===== config.mk =====
export PLATFORM = ihp-sg13g2
export DESIGN_NAME = locker_seq_ctrl
export DESIGN_NICKNAME = d
export VERILOG_FILES = /design/src/rtl/locker_pkg.sv /design/src/rtl/locker_timer.sv /design/src/rtl/locker_seq_ctrl.sv
export SDC_FILE = /design/constraint.sdc
export NUM_CORES = 1
export LEC_CHECK = 0
export ABC_AREA = 1
export BUFFER_PORTS_ARGS = -buffer_cell sg13g2_buf_2
export CAP_MARGIN = 30
export CORE_MARGIN = 17
export CORE_UTILIZATION = 55
export CTS_CLUSTER_DIAMETER = 100
export CTS_CLUSTER_SIZE = 6
export DETAILED_ROUTE_END_ITERATION = 8
export HOLD_SLACK_MARGIN = 0.05
export PLACE_DENSITY = 0.76
export SYNTH_ARGS = -nofsm -noshare
export SYNTH_HDL_FRONTEND = slang
export SYNTH_HIERARCHICAL = 1
export SYNTH_SLANG_ARGS = --single-unit

===== constraint.sdc =====
create_clock -name clk -period 2.85 [get_ports clk]
set_input_delay 0.57 -clock clk [delete_from_list [all_inputs] [get_ports clk]]
set_output_delay 0.57 -clock clk [all_outputs]
set_load 0.05 [all_outputs]

===== src/rtl/locker_pkg.sv =====
// ----------------------------------------------------------------------------
// locker_pkg
// Shared definitions for the two-button combination locker.
//   - locker_state_t : sequencing controller states
//   - btn_event_t    : decoded button event (none / press / abort)
//   - decode_buttons : turns the raw button pair into a btn_event_t
//   - DEFAULT_*      : default code, attempt limit and hold-window lengths
// ----------------------------------------------------------------------------
package locker_pkg;

    localparam int         DEFAULT_CODE_LEN       = 5;
    localparam logic [4:0] DEFAULT_RESET_CODE     = 5'b01011;
    localparam int         DEFAULT_MAX_FAIL       = 3;
    localparam int         DEFAULT_UNLOCK_CYCLES  = 8;
    localparam int         DEFAULT_LOCKOUT_CYCLES = 16;

    typedef enum logic [1:0] {
        IDLE    = 2'd0,
        ENTRY   = 2'd1,
        UNLOCK  = 2'd2,
        LOCKOUT = 2'd3
    } locker_state_t;

    typedef enum logic [1:0] {
        EV_NONE  = 2'd0,
        EV_PRESS = 2'd1,
        EV_ABORT = 2'd2
    } btn_event_t;

    // Exactly one button is a press (its symbol is button_1), both together
    // abort the current entry, neither is no event.
    function automatic btn_event_t decode_buttons(input logic b0, input logic b1);
        btn_event_t ev;
        case ({b1, b0})
            2'b01,
            2'b10:   ev = EV_PRESS;
            2'b11:   ev = EV_ABORT;
            default: ev = EV_NONE;
        endcase
        return ev;
    endfunction

endpackage


===== src/rtl/locker_timer.sv =====
// ----------------------------------------------------------------------------
// locker_timer
// Loadable down-counter shared by the unlock and lockout windows.
// Ports:
//   clk      in  clock, rising edge
//   rst      in  synchronous active-low reset (count cleared to 0)
//   load     in  load load_val into the counter this edge
//   load_val in  W-bit value to load
//   done     out one-cycle pulse in the cycle whose edge takes the count 1->0
// ----------------------------------------------------------------------------
module locker_timer #(
    parameter int W = 5
) (
    input  logic         clk,
    input  logic         rst,
    input  logic         load,
    input  logic [W-1:0] load_val,
    output logic         done
);

    logic [W-1:0] r_count;

    always_ff @(posedge clk) begin
        if (!rst) begin
            r_count <= '0;
        end else if (load) begin
            r_count <= load_val;
        end else if (r_count != '0) begin
            r_count <= r_count - W'(1);
        end
    end

    // Asserted while the count sits at 1, i.e. the coming edge is the expiry
    // edge. The controller leaves its timed state on that same edge, which
    // gives a window of exactly load_val cycles. A reload overrides expiry.
    assign done = !load && (r_count == W'(1));

endmodule


===== src/rtl/locker_seq_ctrl.sv =====
// ----------------------------------------------------------------------------
// locker_seq_ctrl
// Sequencing controller for the two-button combination locker. It collects
// CODE_LEN presses into a word (first press in bit 0) and compares the word
// with a programmable code register. A match opens the door for
// UNLOCK_CYCLES cycles. MAX_FAIL consecutive mismatches raise the alarm for
// LOCKOUT_CYCLES cycles. The code can only be reprogrammed while unlocked,
// and doing so relocks immediately.
// Ports:
//   clk        in  clock, rising edge
//   rst        in  synchronous active-low reset
//   button_0   in  press of symbol 0 (one cycle per press)
//   button_1   in  press of symbol 1 (one cycle per press)
//   prog_en    in  load prog_code as the new code (honoured only in UNLOCK)
//   prog_code  in  new code, LSB is the first press
//   unlock     out door open (registered, state UNLOCK)
//   alarm      out lockout active (registered, state LOCKOUT)
//   busy       out entry in progress (registered, state ENTRY)
//   fail_cnt   out consecutive mismatches, saturating at MAX_FAIL
// CODE_LEN must be at least 2: the first press always lands in ENTRY.
// ----------------------------------------------------------------------------
module locker_seq_ctrl
    import locker_pkg::*;
#(
    parameter int                  CODE_LEN       = DEFAULT_CODE_LEN,
    parameter logic [CODE_LEN-1:0] RESET_CODE     = DEFAULT_RESET_CODE,
    parameter int                  MAX_FAIL       = DEFAULT_MAX_FAIL,
    parameter int                  UNLOCK_CYCLES  = DEFAULT_UNLOCK_CYCLES,
    parameter int                  LOCKOUT_CYCLES = DEFAULT_LOCKOUT_CYCLES
) (
    input  logic                          clk,
    input  logic                          rst,
    input  logic                          button_0,
    input  logic                          button_1,
    input  logic                          prog_en,
    input  logic [CODE_LEN-1:0]           prog_code,
    output logic                          unlock,
    output logic                          alarm,
    output logic                          busy,
    output logic [$clog2(MAX_FAIL+1)-1:0] fail_cnt
);

    localparam int MAX_CYCLES = (UNLOCK_CYCLES > LOCKOUT_CYCLES) ? UNLOCK_CYCLES
                                                                 : LOCKOUT_CYCLES;
    localparam int TMR_W  = $clog2(MAX_CYCLES) + 1;
    localparam int FAIL_W = $clog2(MAX_FAIL + 1);
    localparam int IDX_W  = $clog2(CODE_LEN + 1);

    // ------------------------------------------------------------------
    // State and datapath registers
    // ------------------------------------------------------------------
    locker_state_t         r_state;
    logic [CODE_LEN-1:0]   r_code;
    logic [CODE_LEN-1:0]   r_word;
    logic [IDX_W-1:0]      r_idx;
    logic [FAIL_W-1:0]     r_fail;
    logic                  r_unlock;
    logic                  r_alarm;
    logic                  r_busy;

    locker_state_t         w_state_next;
    logic [CODE_LEN-1:0]   w_code_next;
    logic [CODE_LEN-1:0]   w_word_next;
    logic [IDX_W-1:0]      w_idx_next;
    logic [FAIL_W-1:0]     w_fail_next;

    logic                  w_tmr_load;
    logic [TMR_W-1:0]      w_tmr_val;
    logic                  w_tmr_done;

    btn_event_t            w_event;
    logic                  w_sym;
    logic [CODE_LEN-1:0]   w_word_ins;
    logic [FAIL_W-1:0]     w_fail_inc;
    logic                  w_last_press;

    assign w_event = decode_buttons(button_0, button_1);
    assign w_sym   = button_1;

    // Partial word with the current symbol dropped into position r_idx. On
    // the final press this is the complete entry used for the comparison.
    genvar gi;
    generate
        for (gi = 0; gi < CODE_LEN; gi++) begin : g_word_ins
            assign w_word_ins[gi] = (r_idx == IDX_W'(gi)) ? w_sym : r_word[gi];
        end
    endgenerate

    assign w_last_press = (r_idx == IDX_W'(CODE_LEN - 1));

    // Saturating increment; lockout normally intercepts at MAX_FAIL anyway.
    assign w_fail_inc = (r_fail == FAIL_W'(MAX_FAIL)) ? r_fail : (r_fail + FAIL_W'(1));

    // ------------------------------------------------------------------
    // Shared unlock / lockout window timer
    // ------------------------------------------------------------------
    locker_timer #(
        .W (TMR_W)
    ) u_timer (
        .clk      (clk),
        .rst      (rst),
        .load     (w_tmr_load),
        .load_val (w_tmr_val),
        .done     (w_tmr_done)
    );

    // ------------------------------------------------------------------
    // Next-state logic
    // ------------------------------------------------------------------
    always_comb begin
        w_state_next = r_state;
        w_code_next  = r_code;
        w_word_next  = r_word;
        w_idx_next   = r_idx;
        w_fail_next  = r_fail;
        w_tmr_load   = 1'b0;
        w_tmr_val    = '0;

        case (r_state)
            IDLE: begin
                if (w_event == EV_PRESS) begin
                    w_word_next    = '0;
                    w_word_next[0] = w_sym;
                    w_idx_next     = IDX_W'(1);
                    w_state_next   = ENTRY;
                end
            end

            ENTRY: begin
                if (w_event == EV_PRESS) begin
                    if (w_last_press) begin
                        // Entry complete: the word is consumed either way.
                        w_word_next = '0;
                        w_idx_next  = '0;
                        if (w_word_ins == r_code) begin
                            w_state_next = UNLOCK;
                            w_tmr_load   = 1'b1;
                            w_tmr_val    = TMR_W'(UNLOCK_CYCLES);
                            w_fail_next  = '0;
                        end else begin
                            w_fail_next = w_fail_inc;
                            if (w_fail_inc == FAIL_W'(MAX_FAIL)) begin
                                w_state_next = LOCKOUT;
                                w_tmr_load   = 1'b1;
                                w_tmr_val    = TMR_W'(LOCKOUT_CYCLES);
                            end else begin
                                w_state_next = IDLE;
                            end
                        end
                    end else begin
                        w_word_next = w_word_ins;
                        w_idx_next  = r_idx + IDX_W'(1);
                    end
                end else if (w_event == EV_ABORT) begin
                    w_word_next  = '0;
                    w_idx_next   = '0;
                    w_state_next = IDLE;
                end
            end

            UNLOCK: begin
                if (prog_en) begin
                    // Relock on reprogramming; clear the timer so no stale
                    // expiry is left running behind the new state.
                    w_code_next  = prog_code;
                    w_state_next = IDLE;
                    w_tmr_load   = 1'b1;
                    w_tmr_val    = '0;
                end else if (w_tmr_done) begin
                    w_state_next = IDLE;
                end
            end

            LOCKOUT: begin
                if (w_tmr_done) begin
                    w_fail_next  = '0;
                    w_state_next = IDLE;
                end
            end

            default: begin
                w_state_next = IDLE;
            end
        endcase
    end

    // ------------------------------------------------------------------
    // Registers; the Moore outputs are decoded from the next state so they
    // change on the same edge as the state itself.
    // ------------------------------------------------------------------
    always_ff @(posedge clk) begin
        if (!rst) begin
            r_state  <= IDLE;
            r_code   <= RESET_CODE;
            r_word   <= '0;
            r_idx    <= '0;
            r_fail   <= '0;
            r_unlock <= 1'b0;
            r_alarm  <= 1'b0;
            r_busy   <= 1'b0;
        end else begin
            r_state  <= w_state_next;
            r_code   <= w_code_next;
            r_word   <= w_word_next;
            r_idx    <= w_idx_next;
            r_fail   <= w_fail_next;
            r_unlock <= (w_state_next == UNLOCK);
            r_alarm  <= (w_state_next == LOCKOUT);
            r_busy   <= (w_state_next == ENTRY);
        end
    end

    assign unlock   = r_unlock;
    assign alarm    = r_alarm;
    assign busy     = r_busy;
    assign fail_cnt = r_fail;

endmodule


# Word level (Yosys, flattened, before mapping)
# Cells that the tools add are included.
# W data, S select, Z words.
# totals
word_cells	92
ff_bits	25
in_bits	10
# classes
n_addsub	3
n_reduce_logical	12
n_eq_ne	24
muxes	44
# ops
operator	count
$mux W5	11
$mux W2	13
$eq A2 B2 Y1 const B	9
$mux W3	4
$mux W1	10
$pmux W5 S2	1
$eq A2 B1 Y1 const B	4
$pmux W2 S2	2
$pmux W2 S4	1
$eq A3 B2 Y1 const B	2
$ne A2 B2 Y1 const B	3
$pmux W3 S2	1
$reduce_bool A2 Y1	3
$eq A5 B1 Y1 const B	1
$eq A5 B5 Y1	1
$reduce_bool A5 Y1	1
$sub A5 B1 Y5 const B	1
$reduce_and A4 Y1	1
$add A3 B1 Y3 const B	1
$eq A3 B1 Y1 const B	1
$eq A3 B3 Y1 const B	1
$logic_not A3 Y1	1
$ne A3 B3 Y1 const B	1
$reduce_and A3 Y1	1
8 further kinds	8

# Depth between registers and ports, before layout
# Gate-level depths: netlist (run 1).
# depth
ltp_word	14
ltp_mapped	19
depth_no_buf	19

# By module
# The synthesis (run 1) kept the hierarchy.
# modules_own_cells
module	n_inst	seq_area_each_um2	cells_per_inst	area_per_inst_um2
locker_seq_ctrl	1	979.8	164	2184.5
locker_timer	1	244.9	38	547.9

# Worst setup path after synthesis (run 1)
# OpenSTA, ideal clock, no wires.
# synth_path
kind	in2reg
start	in button_1
end	reg r_fail[1] (netlist: fail_cnt[1])
n_path_buf	0
slack_ns	0.780
setup_time_ns	0.130
cell_stages	18
required_ns	2.720
arrival_time_ns	1.939
cell_sequence	inv_1 nand3_1 nand2_2 nand2_2 nand2_2 nor2_2 nand3_1 inv_2 nand2_2 nand3_1 nor3_1 and3_1 nor2_1 nor2_1 o21ai_1 inv_1 a21oi_1 nor3_1
# synth_via
elab_chain_len	10
elab_cells_between_ends	25
# synth_rtl
element	line	text
start: declaration	locker_seq_ctrl.sv:34	input logic button_1,
$eq A2 B1 Y1 (tied with other cells)	locker_pkg.sv:34	case ({b1, b0})
$reduce_or A2 Y1 / $eq A5 B5 Y1 (equally long branches)	locker_pkg.sv:34, locker_seq_ctrl.sv:135	
$pmux W2 S2 / $mux W1 (equally long branches)	locker_pkg.sv:34, locker_seq_ctrl.sv:135	
$eq A2 B1 Y1 / $mux W1 (equally long branches)	locker_seq_ctrl.sv:130, locker_seq_ctrl.sv:131	
$mux W1 (*)	locker_seq_ctrl.sv:130	if (w_event == EV_PRESS) begin
$pmux W1 S2 (*)	locker_seq_ctrl.sv:119	case (r_state)
via w_tmr_load	locker_seq_ctrl.sv:67	logic w_tmr_load;
$logic_not A1 Y1 (*)	locker_timer.sv:36	assign done = !load && (r_count == W'(1));
$logic_and A1 B1 Y1 (*)	locker_timer.sv:36	
via w_tmr_done	locker_seq_ctrl.sv:69	logic w_tmr_done;
$ne A2 B1 Y1 (no source line) (*)	--	
$reduce_and A4 Y1 (no source line) (*)	--	
end signal: assignment	locker_seq_ctrl.sv:206	r_fail <= w_fail_next;
end: declaration	locker_seq_ctrl.sv:56	logic [FAIL_W-1:0] r_fail;
# The timed path passes the listed nets; every way through them passes the cells marked *. The select of a mux whose other input is x is not followed.
# A chain may end at the register's enable or synchronous reset.

# Final worst setup path (run 1)
# layout_path
start	in button_1
end	reg r_fail[0] (netlist: fail_cnt[0])
# Same word-level chain as after synthesis.

==> results of run 1 <==
## flip-flops by register name, indices dropped and copies added, names as in the netlist
signal           count
busy                 1
fail_cnt             2
r_code               5
alarm                1
u_timer/r_count      5
unlock               1
r_word               5
r_idx                3
r_state              2
## through the flow
| step | hold slack [ns] | instance area (µm²) |
|---|---|---|
| detailed placement | 0.300 | 3060 |
| floorplan | 0.266 | 2910 |
| finish | 0.313 | 3150 |
| CTS | 0.313 | 3150 |
| global route | 0.336 | 3150 |
| global placement | 0.293 | 3060 |
## cells by family (layout without fill, tap and decap cells)
family | count (synthesis) | in the layout | share of synthesized area
AND/OR/NAND/NOR | 108 | 108 | 0.351
buffers and inverters | 32 | 57 | 0.0671
AO/OA/AOI/OAI | 31 | 31 | 0.110
flip-flops | 25 | 25 | 0.448
other | 3 | 28 | 0.00797
XOR/XNOR | 3 | 3 | 0.0159
## power by group through the flow
stage	Sequential, mW	Clock (mW)	Combinational (mW)
global placement	0.537	0	0.156
global route	0.532	0.166	0.178
finish	0.531	0.143	0.158
detailed placement	0.537	0	0.157
floorplan	0.535	0	0.126
CTS	0.531	0.149	0.158
## critical path, cell delays in order
cell and delay [ns]:
buf_2 0.10, inv_1 0.07, nand3_1 0.13, nand2_2 0.06, nand2_2 0.05, nand2_2 0.03
nor2_2 0.03, nand3_1 0.07, inv_2 0.04, nand2_2 0.04, nand3_1 0.08, nor3_1 0.15
and3_1 0.15, nor2_1 0.05, nor2_1 0.09, o21ai_1 0.10, inv_1 0.06, o21ai_1 0.06
nor3_1 0.10
## cell type report
cell class	count	area (µm²)
fill	249	1620
multi-input combinational	142	1300
sequential	25	1220
tie	28	203
inverter	32	183
timing repair buffer	17	149
clock buffer	5	72.6
clock inverter	3	16.3
## how the worst max path moves through the flow
| stage | start | endpoint | cells after the start |
|---|---|---|---|
| finish | button_1 | fail_cnt[0] | 19 |
| global route | button_1 | fail_cnt[0] | 19 |
| CTS | button_1 | fail_cnt[0] | 19 |
| detailed placement | button_1 | fail_cnt[0] | 19 |
| global placement | button_1 | fail_cnt[0] | 17 |
| floorplan | button_1 | fail_cnt[1] | 18 |
## routing by layer
layer | GRT usage | vias up
Metal4 | 0 | 2
Metal1 | - | 733
Metal2 | 0.141 | 558
Metal5 | 0 | -
Metal3 | 0.105 | 11
## layout by cell type, fill, tap and decap left out, drive strengths merged
master	instances
nor2	30
a21o	1
nand3	15
buf	22
dfrbpq	25
nand3b	2
a22oi	2
and3	1
a221oi	2
inv	35
nor3	7
tiehi	25
o21ai	10
nand2	40
xnor2	3
a21oi	16
tielo	3
nor2b	8
nand2b	5
==> summary.md, run 1 <==
| Metric | Value |
|---|---|
| Status | finished, final reports clean |
| Most used flip-flop cell after synthesis | dfrbpq_1 |
| DRC violations left | 0 |
| Post-Route WL | between 4000 and 5000 µm |
| Switching Share | 0.225 |
| Metal4 WL | 51 µm |
| Netlist cell types | 25 |
| Metal3 WL post-DR | approximately 2000 µm |
| Worst IR Drop VDD | 3.08 mV |
| Max_slew headroom | 0.915 |
| CP Data Required Time | ~2.9 ns |
| Arrival @ worst endpoint | roughly 2.0 ns |
| Unrepaired setup endpoints after global routing | no |
| Std-Cell Rows | 18 |
| Clock period minus worst slack | around 2.0 ns |
| Clk pin slew, worst setup/hold paths | around 0.040 ns |
| Actual slew at the worst max-slew pin | 0.212 ns |
| Post-Route Setup TNS | 0 ns |
| CTS root buf | buf_4 |
| Maxcap violations | 0 |
| Placed Cells | 244 |
| Register area share after synthesis | 0.448 |
| Worst setup EP type | flip-flop |
| Routed Antenna Nets | 0 |
| H-tree depth | 2 |
| Resize count post-CTS | 0 |
| Gate Count Post-Synth | 202 |
| Final Hold Fails | 0 |
| Final nets | ~260 |
| Post-place setup slack | 0.691 ns |
| Tot GR Track Use | 0.0605 |
| Post-synthesis register bit count | 25 |
| Clk pwr share | 0.172 |
| Core Region | ~4800 µm² |
| CP max FO | 8 |
| Height of the die | between 100 and 150 µm |
| Synth Warn # | 4 |
| Final core utilization | 0.661 |
| Cts bufs inserted | 5 |
| Chip Width | 104 µm |
| Worst hold stages | 2 |
| Main area contributors after synthesis | dfrbpq_1 45%, nand2_1 7.2%, nor2_1 6.4% |
| Reg power frac | 0.638 |
| HP Start | r_word[4] |
| Wire length per cell | between 15 and 20 µm |
| PwrDens | roughly 260 nW/µm² |
| I/O pins | 15 |
| N_diodes | 0 |
| Crit path launch type | primary input |
| Pint | 645 µW |
| Synth top cells by count | 29 x inv_1, 27 x nand2_1, 25 x dfrbpq_1, 24 x nor2_1, 16 x a21oi_1 |
| Die area | roughly 11000 µm² |
| Count leader, synth | inv_1 |
| Worst-Skew Late Latency | about 0.20 ns |
| CTS tree | done |
| Final-report setup violation count | 0 |
| GPL Wtd Cong | roughly 0.45 |
| Reg-to-reg setup timing slack | 1.01 ns |
| DR iter-0 viols | 61 |
| Cells on worst reg2reg path | 18 |
| Port bufs | 14 |
| Clk_skew | 0.00729 ns |
| Max-fanout violation count | 0 |
| Global route overflow | 0 |
| Logic pwr share | 0.190 |
| Vias | roughly 1300 |
| Layout cell share with drive strength beyond 1 | 0.183 |
| Top-area cell type share of the netlist area | 0.448 |
| R2R Path Start | r_idx[1] |
| Total Power | about 830 µW |
| Largest net degree at the start of global routing | 9 |
| Hold Path Class | flip-flop to flip-flop |
| # Post-CTS Setup Buffers | 0 |
| Fmax | 507 MHz |
| Area grow syn2layout | 15.3% |
| Final slew viol count | 0 |
| CTS Sinks | 25 |
| WL Metal2 | around 2100 µm |
| CTS Hold Buffers Added | 0 |
| Clk buf depth | 2 |
| Mapped Area | approximately 2700 µm² |
| Net Switching | roughly 190 µW |
| Top sig layer | Metal5 |
| Setup ws final | ~0.9 ns |
| First-pass GRT wire length | 7280 µm |
| Initial antenna violation count | 0 |
| Fin crit share | 0.692 |
| Initial Util | 0.573 |
| Via density | ~5.2 |
| Leakage power | roughly 110 nW |
| Pre-antenna DRT Iters | 4 |
| Reg-to-Reg End | fail_cnt[0] |
| Critical path class | primary input to flip-flop |
| Detail Placement HPWL | between 3000 and 4000 µm |
| Synth area leader | dfrbpq_1 |
| Vias in the first global route | around 1400 |
| Layout Cells excl Fill | roughly 250 |
| Hold EP | r_word[4] |
| Tap cells | 0 |
| Mean area per synthesized cell | roughly 14 µm² |
Power figures use the tool's default switching activity.
==> run 2: changes to the inputs <==
Settings changed: CORE_UTILIZATION 55 to 53, PLACE_DENSITY 0.76 to 0.77.
Clock period 2.85 ns to 1.8 ns, I/O delays scaled along.
==> summary.md, run 2 (synthesis gave the netlist of run 1 again) <==
| Metric | Value |
|---|---|
| Setup ws final | 0.0348 ns (-0.844 ns) |
| R2R Path Start | r_idx[0] |
| Wire length per cell | 18.0 µm (+8.3%) |
| Worst-Skew Late Latency | 0.20 ns (about the same) |
| Core Region | 4870 µm² (+2.1%) |
| Die area | 11200 µm² (+2.5%) |
| Tot GR Track Use | 0.0624 (+0.00193) |
| Actual slew at the worst max-slew pin | 0.233 ns (+0.0208 ns) |
| Leading registers by flop count | r_code x5, r_word x5, u_timer/r_count x5 |
| Global route overflow | 0 (unchanged) |
| Total Power | 1.36 mW (+63%) |
| Slowest-stage cell, CP | dfrbpq_2 |
| Chip Width | 106 µm (+1.3%) |
| Tap cells | 0 (unchanged) |
| Post-Route WL | 5280 µm (+26%) |
| PwrDens | 387 nW/µm² (+46%) |
| Clk pin slew, worst setup/hold paths | 0.04 ns (about the same) |
| Finished Cell Area | 3520 µm² (+12%) |
| Post-Route Setup TNS | 0 ns (unchanged) |
| Final slew viol count | 0 (unchanged) |
| Max-fanout violation count | 0 (unchanged) |
| Fin crit share | 0.981 |
| Clock period minus worst slack | 1.77 ns |
| Final nets | 303 (+16%) |
| Largest net degree at the start of global routing | 9 (unchanged) |
| Status | finished, final reports clean |
| HP Start | r_word[4] |
| Cells on worst reg2reg path | 20 (+2) |
| Height of the die | 106 µm (+1.3%) |
| CP max FO | 3 (-5) |
| Vias in the first global route | 1345 (-1.3%) |
| Most used cell, CP | buf_1 |
| Pre-antenna DRT Iters | 4 (unchanged) |
| Final-report setup violation count | 0 (unchanged) |
| Maxcap violations | 0 (unchanged) |
| Worst path cell trace | nand2_2 -> buf_1 -> buf_1 -> buf_1 -> buf_1 -> buf_1 -> buf_1 -> buf_1 -> buf_1 -> buf_1 -> buf_1 -> buf_1 -> buf_1 -> buf_1 -> buf_1 -> buf_1 -> buf_1 -> nand2b_1 -> xnor2_1 -> nor2_1 |
| Detail Placement HPWL | 3540 µm (+8.7%) |
| Via density | 5.17 (-0.15%) |
| Clk_skew | 0.00574 ns (-0.00155 ns) |
| Std-Cell Rows | 18 (unchanged) |
| Unrepaired setup endpoints after global routing | yes |
| Hold_ws | 0.315 ns (+0.00121 ns) |
| Post-place setup slack | -0.0691 ns (-0.760 ns) |
| Max_slew headroom | 0.907 (-0.00831) |
| Largest stage delay on the critical path | 0.22 ns (+0.07 ns) |
| CP startpoint | r_idx[0] |
| Layout cell share with drive strength beyond 1 | 0.214 (+0.0317) |
| Fmax | approximately 570 MHz |
| Routed Antenna Nets | 0 (unchanged) |
| Reg-to-reg setup timing slack | 0.03 ns (-0.98 ns) |
| Vias | 1519 (+16%) |
| Hold Path Class | flip-flop to flip-flop |
| Critical path class | flip-flop to flip-flop |
| N_diodes | 0 (unchanged) |
| First-pass GRT wire length | 7660 µm (+5.2%) |
| Most common cell after layout, fill and taps aside | buf_1 |
| Worst setup EP type | flip-flop |
| CTS tree | done |
| Initial Util | 0.562 (-0.0115) |
| I/O pins | 15 (unchanged) |
| Dpl cell area | 3160 µm² (+3.1%) |
| DR iter-0 viols | 132 (+120%) |
| H-tree depth | 2 (unchanged) |
| Final Hold Fails | 0 (unchanged) |
| Crit path launch type | flip-flop |
| Leakage power | 100 nW (-12%) |
| Arrival @ worst endpoint | 1.84 ns (-0.19 ns) |
| CTS Sinks | 25 (unchanged) |
| Area grow syn2layout | 28.8% |
| Worst IR Drop VDD | 6.01 mV (+95%) |
| Most frequent cells in the layout | 43 x buf_1, 31 x inv_1, 25 x tiehi, 24 x nand2_1, 22 x dfrbpq_1 |
| Port bufs | 14 (unchanged) |
| Worst hold stages | 2 (unchanged) |
| CTS Hold Buffers Added | 0 (unchanged) |
| DRC violations left | 0 (unchanged) |
| Initial antenna violation count | 0 (unchanged) |
| CP Data Required Time | 1.87 ns (-1.04 ns) |
| Cts bufs inserted | 5 (unchanged) |
| Clk buf depth | 2 (unchanged) |
| CTS root buf | buf_4 |
| GPL Wtd Cong | 0.454 (+0.22%) |
## run 2: where the power goes
part           switching, mW  total, mW  internal (mW)
registers             0.0352      0.845          0.810
clock network          0.122      0.230          0.108
logic                  0.164      0.285          0.121
total                  0.322       1.36           1.04
## run 2: path summary, 6_finish.rpt
path	to
worst min-delay path	r_word[4]
worst min register to register	r_word[4]
worst max register to register	r_idx[2]
worst max-delay path	r_idx[2]
## run 2: per-layer routing
| layer | vias up | GRT usage | routed length [µm] |
|---|---|---|---|
| Metal1 | 816 | - | - |
| Metal4 | 0 | 0 | 344 |
| Metal2 | 629 | 0.169 | 2860 |
| Metal5 | - | 0 | 0 |
| Metal3 | 74 | 0.0907 | 2080 |
## run 2: layout make-up
type | instances | area, µm²
tie cells | 28 | 203
inverters | 32 | 189
clock buffers | 5 | 72.6
clock inverters | 3 | 16.3
multi-input cells | 142 | 1350
flip-flops and latches | 25 | 1230
repair buffers | 59 | 457
fillers | 248 | 1350
## run 2: timing repair
action	in CTS	in global routing
resized for setup	3	12
endpoints found under the setup margin	2	7
pin swaps	0	16
setup buffers	0	30
## run 2: through the flow
step / instances / utilization
final: 294 / 0.723
after global routing: 294 / 0.723
after CTS: 264 / 0.669
after detailed placement: 256 / 0.649
after global placement: 256 / 0.649
after floorplan: 227 / -
## run 2: worst max-delay path, delay by kind of cell (launching register included)
family / cells / cell delay (ns)
xor gates and xnor gates: 1 / 0.10
buffers and inverters: 16 / 1.06
DFF: 1 / 0.22
and+or+nand+nor: 3 / 0.26
==> run 3: changes to the inputs <==
Settings changed: BUFFER_PORTS_ARGS -buffer_cell sg13g2_buf_2 to not set, CELL_PAD_IN_SITES_DETAIL_PLACEMENT set to 1, CELL_PAD_IN_SITES_GLOBAL_PLACEMENT set to 2, CORE_UTILIZATION 53 to 35, DONT_BUFFER_PORTS set to 1, PLACE_DENSITY 0.77 to not set, PLACE_DENSITY_LB_ADDON set to 0.1.
==> summary.md, run 3 (synthesis gave the netlist of run 1 again) <==
| Metric | Value |
|---|---|
| Pre-antenna DRT Iters | 4 (unchanged) |
| Chip Width | 122 µm (+16%) |
| Unrepaired setup endpoints after global routing | yes |
| Core Region | 7300 µm² (+50%) |
| Post-place setup slack | -0.0651 ns (+0.00406 ns) |
| H-tree depth | 2 (unchanged) |
| Worst setup EP type | flip-flop |
| CTS tree | done |
| Critical path class | flip-flop to flip-flop |
| Post-Route WL | 5300 µm (+0.42%) |
| CP Data Required Time | 1.87 ns (about the same) |
| Routed Antenna Nets | 0 (unchanged) |
| CTS Hold Buffers Added | 0 (unchanged) |
| Fin crit share | 0.973 (-0.00788) |
| First-pass GRT wire length | 8630 µm (+13%) |
| Layout Cells excl Fill | 266 (-9.5%) |
| CTS root buf | buf_4 |
| Fmax | 571 MHz (+0.81%) |
| Area grow syn2layout | 20.2% |
| Clk buf depth | 2 (unchanged) |
| Final nets | 275 (-9.2%) |
| Worst path cell trace | nor2_2 -> buf_2 -> nand2_2 -> nand2_2 -> nand3_1 -> nand2_2 -> nor2_2 -> nand3_1 -> inv_2 -> nand2_2 -> nand3_1 -> nor3_2 -> and3_1 -> nor2_2 -> nor2_2 -> o21ai_1 -> inv_1 -> a21oi_1 -> nor3_2 |
| Actual slew at the worst max-slew pin | 0.280 ns (+0.0470 ns) |
| Dpl cell area | 3060 µm² (-3.1%) |
| Initial antenna violation count | 0 (unchanged) |
| Die area | 15000 µm² (+34%) |
| Std-Cell Rows | 22 (+4) |
| Status | finished, final reports clean |
| Reg-to-reg setup timing slack | 0.05 ns (about the same) |
| Worst-Skew Late Latency | 0.20 ns (about the same) |
| Post-Route Setup TNS | 0 ns (unchanged) |
| Port bufs | 0 (-14) |
| Worst IR Drop VDD | 5.14 mV (-14%) |
| Leading registers by flop count | r_code x5, r_word x5, u_timer/r_count x5 |
| PwrDens | 412 nW/µm² (+6.4%) |
| Largest stage delay on the critical path | 0.22 ns (about the same) |
| Total Power | 1.35 mW (-0.64%) |
| Setup ws final | 0.0490 ns (+0.0142 ns) |
| CP max FO | 5 (+2) |
| Leakage power | 233 nW (+130%) |
| Clk_skew | 0.00321 ns (-0.00253 ns) |
| Hold Path Class | primary input to flip-flop |
| Most common cell after layout, fill and taps aside | inv_1 |
| Most frequent cells in the layout | 31 x inv_1, 30 x buf_1, 25 x nand2_1, 25 x tiehi, 22 x dfrbpq_1 |
| Largest net degree at the start of global routing | 10 (+1) |
| Tot GR Track Use | 0.0537 (-0.00871) |
| DRC violations left | 0 (unchanged) |
| Height of the die | 122 µm (+16%) |
| Placed Cells | 246 (-3.9%) |
| I/O pins | 15 (unchanged) |
| Layout cell share with drive strength beyond 1 | 0.177 (-0.0376) |
| Max-fanout violation count | 0 (unchanged) |
| Tap cells | 0 (unchanged) |
| Maxcap violations | 0 (unchanged) |
| Global route overflow | 0 (unchanged) |
| Wire length per cell | 19.9 µm (+11%) |
| GPL Wtd Cong | 0.469 (+3.3%) |
| Final-report setup violation count | 0 (unchanged) |
| Clock period minus worst slack | 1.75 ns (-0.0142 ns) |
| Crit path launch type | flip-flop |
| Arrival @ worst endpoint | 1.82 ns (-0.02 ns) |
| DR iter-0 viols | 84 (-36%) |
| Vias | 1353 (-11%) |
| Via density | 5.09 (-1.6%) |
| Final Hold Fails | 0 (unchanged) |
| Detail Placement HPWL | 4130 µm (+17%) |
| Buf+Inv Stages, Crit Path | 3 (-13) |
| Crit path max-delay family | simple AND/OR/NAND/NOR gates |
| N_diodes | 0 (unchanged) |
| Vias in the first global route | 1451 (+7.9%) |
| Clk pin slew, worst setup/hold paths | 0.05 ns (about the same) |
| Cts bufs inserted | 5 (unchanged) |
| CTS Sinks | 25 (unchanged) |
| Initial Util | 0.374 (-0.187) |
| Slowest-stage cell, CP | dfrbpq_2 |
| Max_slew headroom | 0.888 (-0.0187) |
| Finished Cell Area | 3280 µm² (-6.7%) |
| Final slew viol count | 0 (unchanged) |
[run 3: cell count changes in the layout (fill, tap and decap cells not counted), sizes merged]
cell / change
buf: -28
[run 3: path summary, 6_finish.rpt]
path	from	to	cells after the start
min	rst	unlock	2
max reg2reg	r_idx[1]	fail_cnt[1]	19
max	r_idx[1]	fail_cnt[1]	19
min reg2reg	r_word[4]	r_word[4]	2
[run 3: where the power goes]
group	switching [mW]	internal, mW
Sequential	0.0413	0.810
Clock	0.127	0.108
Combinational	0.151	0.114
Total	0.319	1.03
[run 3: per-layer routing]
layer   GRT usage  part of all wire  vias up  wire length (µm)
Metal1          -                 -      769                 -
Metal2      0.136              0.58      578              3100
Metal3     0.0844              0.41        6              2170
Metal4   0.000640            0.0068        0                36
Metal5          0                 0        -                 0
[run 3: cell type report]
class / instances / area, µm²
Clock buffer: 5 / 72.6
Tie cell: 28 / 203
Fill cell: 562 / 4020
Clock inverter: 3 / 16.3
Multi-Input combinational cell: 142 / 1350
Inverter: 32 / 185
Sequential cell: 25 / 1230
Timing Repair Buffer: 31 / 227
[run 3: stage by stage]
stage          utilization  hold slack (ns)
2_1_floorplan            -            0.266
3_3_place_gp         0.419            0.291
3_5_place_dp         0.419            0.301
4_1_cts              0.439            0.242
5_1_grt              0.450            0.229
6_report             0.450            0.249
[run 3: what timing repair did]
action	in CTS	in global routing
setup buffers	6	7
pin swaps	3	6
endpoints found under the setup margin	5	10
resized for setup	5	7
